**src/rtl/control_sequencer.sv**
```systemverilog
// Hardwired control sequencer: fetch in T0-T2, then per-opcode execute steps, with a halt path.
// Optional feature: define ILLEGAL_TRAP_EN to halt and raise a sticky Illegal flag on unsupported opcodes.
module control_sequencer (
    input  logic        clock,
    input  logic        clear,
    input  logic [31:0] IR,
    input  logic        CON_FF,
    input  logic        Stop,
    output logic        PCout,
    output logic        Zlowout,
    output logic        MDRout,
    output logic        Cout,
    output logic        Rout,
    output logic        BAout,
    output logic        MARin,
    output logic        PCin,
    output logic        MDRin,
    output logic        IRin,
    output logic        Yin,
    output logic        ZLowIn,
    output logic        Rin,
    output logic        CONin,
    output logic        IncPC,
    output logic        Read,
    output logic        Write,
    output logic        Gra,
    output logic        Grb,
    output logic        Grc,
    output logic [4:0]  opcode,
    output logic        Run,
    output logic        Illegal
);

    localparam logic [4:0] OP_JAL  = 5'b10100;
    localparam logic [4:0] OP_JR   = 5'b10011;
    localparam logic [4:0] OP_BR   = 5'b10010;
    localparam logic [4:0] OP_NOP  = 5'b11001;
    localparam logic [4:0] OP_HALT = 5'b11010;
    localparam logic [4:0] ALU_ADD = 5'b00011;

`ifdef ILLEGAL_TRAP_EN
    localparam bit TRAP_EN = 1'b1;
`else
    localparam bit TRAP_EN = 1'b0;
`endif

    typedef enum logic [3:0] {
        S_RST    = 4'd0,
        S_T0     = 4'd1,
        S_T1     = 4'd2,
        S_T2     = 4'd3,
        S_T3     = 4'd4,
        S_T4     = 4'd5,
        S_T5     = 4'd6,
        S_T6     = 4'd7,
        S_HALTED = 4'd8
    } state_t;

    state_t state_reg;
    state_t state_next;
    state_t end_of_instr;

    logic [4:0] ir_op;
    logic       is_jal;
    logic       is_jr;
    logic       is_br;
    logic       is_nop;
    logic       is_halt;
    logic       is_supported;
    logic       ir_unused;

    // Only the opcode field steers sequencing; register fields go straight to the datapath.
    assign ir_op        = IR[31:27];
    assign ir_unused    = ^IR[26:0];
    assign is_jal       = (ir_op == OP_JAL);
    assign is_jr        = (ir_op == OP_JR);
    assign is_br        = (ir_op == OP_BR);
    assign is_nop       = (ir_op == OP_NOP);
    assign is_halt      = (ir_op == OP_HALT);
    assign is_supported = is_jal | is_jr | is_br | is_nop | is_halt;

    // Stop is only looked at on the edge that closes an instruction.
    assign end_of_instr = Stop ? S_HALTED : S_T0;

    always_ff @(posedge clock or negedge clear) begin
        if (!clear) begin
            state_reg <= S_RST;
        end else begin
            state_reg <= state_next;
        end
    end

`ifdef ILLEGAL_TRAP_EN
    logic illegal_reg;

    always_ff @(posedge clock or negedge clear) begin
        if (!clear) begin
            illegal_reg <= 1'b0;
        end else if (state_reg == S_T3 && !is_supported) begin
            illegal_reg <= 1'b1;
        end
    end

    assign Illegal = illegal_reg;
`else
    assign Illegal = 1'b0;
`endif

    always_comb begin
        state_next = state_reg;
        case (state_reg)
            S_RST: state_next = S_T0;
            S_T0:  state_next = S_T1;
            S_T1:  state_next = S_T2;
            S_T2:  state_next = S_T3;
            S_T3: begin
                if (is_halt) begin
                    state_next = S_HALTED;
                end else if (TRAP_EN && !is_supported) begin
                    state_next = S_HALTED;
                end else if (is_jal || is_br) begin
                    state_next = S_T4;
                end else begin
                    state_next = end_of_instr;
                end
            end
            S_T4:     state_next = is_br ? S_T5 : end_of_instr;
            S_T5:     state_next = S_T6;
            S_T6:     state_next = end_of_instr;
            S_HALTED: state_next = S_HALTED;
            default:  state_next = S_RST;
        endcase
    end

    always_comb begin
        PCout   = 1'b0;
        Zlowout = 1'b0;
        MDRout  = 1'b0;
        Cout    = 1'b0;
        Rout    = 1'b0;
        BAout   = 1'b0;
        MARin   = 1'b0;
        PCin    = 1'b0;
        MDRin   = 1'b0;
        IRin    = 1'b0;
        Yin     = 1'b0;
        ZLowIn  = 1'b0;
        Rin     = 1'b0;
        CONin   = 1'b0;
        IncPC   = 1'b0;
        Read    = 1'b0;
        Write   = 1'b0;
        Gra     = 1'b0;
        Grb     = 1'b0;
        Grc     = 1'b0;
        opcode  = 5'b00000;
        Run     = 1'b0;
        case (state_reg)
            S_T0: begin
                Run    = 1'b1;
                PCout  = 1'b1;
                MARin  = 1'b1;
                IncPC  = 1'b1;
                ZLowIn = 1'b1;
            end
            S_T1: begin
                Run     = 1'b1;
                Zlowout = 1'b1;
                PCin    = 1'b1;
                Read    = 1'b1;
                MDRin   = 1'b1;
            end
            S_T2: begin
                Run    = 1'b1;
                MDRout = 1'b1;
                IRin   = 1'b1;
            end
            S_T3: begin
                Run = 1'b1;
                if (is_jal) begin
                    PCout = 1'b1;
                    Grb   = 1'b1;
                    Rin   = 1'b1;
                end else if (is_jr) begin
                    Gra  = 1'b1;
                    Rout = 1'b1;
                    PCin = 1'b1;
                end else if (is_br) begin
                    Gra   = 1'b1;
                    Rout  = 1'b1;
                    CONin = 1'b1;
                end
            end
            S_T4: begin
                Run = 1'b1;
                if (is_jal) begin
                    Gra  = 1'b1;
                    Rout = 1'b1;
                    PCin = 1'b1;
                end else if (is_br) begin
                    PCout = 1'b1;
                    Yin   = 1'b1;
                end
            end
            S_T5: begin
                Run    = 1'b1;
                Cout   = 1'b1;
                ZLowIn = 1'b1;
                opcode = ALU_ADD;
            end
            S_T6: begin
                // Branch target already sits in Z; CON_FF decides whether it lands in PC.
                Run     = 1'b1;
                Zlowout = 1'b1;
                PCin    = CON_FF;
            end
            default: begin
                Run = 1'b0;
            end
        endcase
    end

endmodule

```
**config.mk**
```make
export PLATFORM = asap7
export DESIGN_NAME = control_sequencer
export DESIGN_NICKNAME = d
export VERILOG_FILES = /design/src/rtl/control_sequencer.sv
export SDC_FILE = /design/constraint.sdc
export NUM_CORES = 1
export LEC_CHECK = 0
export ABC_AREA = 1
export BUFFER_PORTS_ARGS = -buffer_cell BUFx2_ASAP7_75t_R
export CAP_MARGIN = 20
export CORE_MARGIN = 1
export CORE_UTILIZATION = 39
export CORNER = TC
export DETAILED_ROUTE_END_ITERATION = 8
export PLACE_DENSITY_LB_ADDON = 0.2
export SETUP_SLACK_MARGIN = 2.0
export SYNTH_ARGS = -nofsm -noshare
export SYNTH_HDL_FRONTEND = slang
export SYNTH_SLANG_ARGS = --single-unit
```
**constraint.sdc**
```tcl
# times in ps, capacitances in fF
create_clock -name clock -period 280 [get_ports clock]
set_input_delay 56 -clock clock [delete_from_list [all_inputs] [get_ports clock]]
set_output_delay 56 -clock clock [all_outputs]
set_load 2 [all_outputs]
```
==> impl_metrics.ini <==
[status]
status = finished, violations left
violations = negative setup slack

[cts]
cts.clk_slew.worst_paths_ps = 9
clock_latency_ps = 34
cts_sinks = 4
numCtsBuffers = 3
cts_root_buf = BUFx2
cts_tree = built
clockBufferDepth = 2
htreeDepth = 1

[critical_path]
critical_path_class = reg2out
critPathArrivalTime_ps = 234
cp.required_ps = 224
end_kind = output port
cp-start-kind = flop
cp_max_fo = 3

[die]
io_pins = 63
die_area_um2 = 45.7
die_x_um = 6.76
rows = 17
coreArea_um2 = 21.6
dieHeight_um = 6.76
initial_core_util_pct = 41.0

[global_routing]
grt.total_usage_pct = 5.10
grt_max_degree = 6
grt_pass1_vias = 821
grt_first_pass_wirelength_um = 295
gr-total-overflow = 0

[power_and_ir_drop]
p_leak_uw = 0.0136
internal_power_uw = 125
ir_drop_uv = 5120
clockPowerShare_pct = 7.4
p_sw_share_pct = 45.9
power_frac_seq_pct = 14.3
power_density_nw_per_um2 = 17300
pwr-share-comb_pct = 78.2
p_switching_uw = 106

[yosys]
yosys_warnings = 1
synth.top_cell.area_share_pct = 17.2
ys_seq_elements = 4
postSynthAreaPerCell_um2 = 0.104
synthXorXnorAreaFrac_pct = 0
synthCells = 85
ys_seq_area_share_pct = 17.2
synth_comb_area_leader = simple AND/OR/NAND/NOR gates
yosysTopAreaCell = DFFASRHQNx1
synth_area_um2 = 8.84
synth_compound_gate_area_share_pct = 15.5
yosys.area_share.adder_pct = 0
synthDistinctLibCells = 24
synthSimpleGateAreaFrac_pct = 43.2
synth_area_leaders = DFFASRHQNx1 17%, BUFx2 12%, NAND2x1 9.9%

[sta]
setup_viol = 9
rsz0062_at_grt = yes
relSlewSlack_pct = 83.1
final_max_slew_viol_count = 0
skew_ps = 1.11
tightest_slew_ps = 54.1
setup_tns_ps = -34.7
final.setup.worst_slack_ps = -10.3
min_period_over_period_pct = 104
hold_violations = 0
period_needed_ps = 290
worst_hold_slack_ps = 13.8
clock.fmax_mhz = 3440

[routing]
drc = 0
wire_per_inst_um = 1.10
antenna_left = 0
viasPerCell = 4.89
firstDrtPassIters = 2
routed_wl_um = 175
drt_iter0_markers = 3
num_vias = 777

[finish]
largest_reg_flops = 4
final_core_util_pct = 62.1
layout-drive-gt1-share_pct = 49.6
area_delta_synth_final_pct = 51.7
nets = 163
nFillCells = 139
diodes = 0

[job]
drv_cap = 0

[place]
hpwl_um = 157
place_congestion = 0.476
numPortBuffers = 28

[min_path]
min_path_type = in2async
power groups by stage:
stage                     logic (µW)  clock network, µW  registers (µW)
final                            181               17.2            33.2
after global routing             188               18.7            33.9
after CTS                        176               17.3            33.2
after detailed placement         153                  0            34.2
after global placement           153                  0            34.0
after floorplan                  112                  0            36.7
layer usage:
layer / wire, µm / global-route usage, % / vias to the layer above
M4: 22 / 2.69 / 20
M3: 81 / 10.3 / 44
M5: 17 / 3.65 / 0
M2: 54 / 8.56 / 397
M1: - / - / 316
M6: 0 / 0 / 0
M7: 0 / 0 / -
layout make-up:
type | count | area, µm² | area share (%)
Timing Repair Buffer | 43 | 3.92 | 29.3
Inverter | 17 | 0.904 | 6.75
Multi-Input combinational cell | 47 | 5.37 | 40.0
Tie cell | 11 | 0.481 | 3.59
Clock buffer | 3 | 0.219 | 1.63
Tap cell | 34 | 0.991 | 7.40
Sequential cell | 4 | 1.52 | 11.3
timing repair:
action / CTS / global route
pin swaps: 5 / 4
resized for setup: 18 / 10
hold buffers: 0 / 0
setup endpoints to repair: 13 / 19
setup buffers: 8 / 1
cloned: 0 / 0
placed cells by master (no fill, tap or decap):
cell type	netlist	layout
NOR2x2	1	1
NOR2x1	6	6
OR3x1	5	5
TIELOx1	1	7
NOR3x2	1	1
AOI21x1	5	5
NAND2x2	1	2
BUFx2	14	16
BUFx3	0	24
TIEHIx1	1	4
NAND3x2	1	1
AND3x1	3	3
DFFASRHQNx1	4	4
AND2x4	0	2
OAI21x1	5	5
OR4x1	1	1
BUFx6f	1	6
INVx1	12	10
INVx4	1	1
NAND2x1	10	9
NAND3x1	3	3
INVx2	2	4
OA211x2	1	1
AO21x1	1	1
AND2x2	3	1
INVx3	2	2
logic make-up after synthesis:
group | Yosys count
and+or+nand+nor | 35
other | 2
buffers and inverters | 32
AOI/OAI and AO/OA | 12
DFF | 4
synth_stat cells, drive strengths merged:
master / n
NAND3: 4
NOR3: 1
DFFASRHQN: 4
BUF: 15
NAND2: 11
AND3: 3
OR4: 1
AOI21: 5
NOR2: 7
OA211: 1
INV: 17
AO21: 1
OR3: 5
OAI21: 5
TIELO: 1
AND2: 3
TIEHI: 1
worst paths after layout:
path	startpoint	endpoint	slack, ps	cells past startpoint
min in group clock	Stop	state_reg[0]$_DFF_PN0_	60	4
worst min register to register	state_reg[1]$_DFF_PN0_	state_reg[3]$_DFF_PN0_	109	5
worst max register to register	state_reg[2]$_DFF_PN0_	state_reg[2]$_DFF_PN0_	50	5
worst min-delay path	clear	state_reg[1]$_DFF_PN0_	14	1
max in group asynchronous	clear	state_reg[0]$_DFF_PN0_	252	1
worst max-delay path	state_reg[3]$_DFF_PN0_	PCin	-10	6
through the flow:
stage               total power [µW]  cells  setup WS, ps  instance area [µm²]
global route                     241    159         -20.3                 13.4
global placement                 187    147          17.9                 11.6
floorplan                        149     94          11.1                 9.23
CTS                              227    158         -13.1                 13.0
detailed placement               188    147          18.5                 11.6
finish                           231    159         -10.3                 13.4
critical path, stage by stage (launching register included):
cell and delay [ps]:
DFFASRHQNx1 66, BUFx3 28, NAND2x1 13, OR3x1 29, OAI21x1 14, OR3x1 28
BUFx3 20
(Power assumes the default switching activity.)
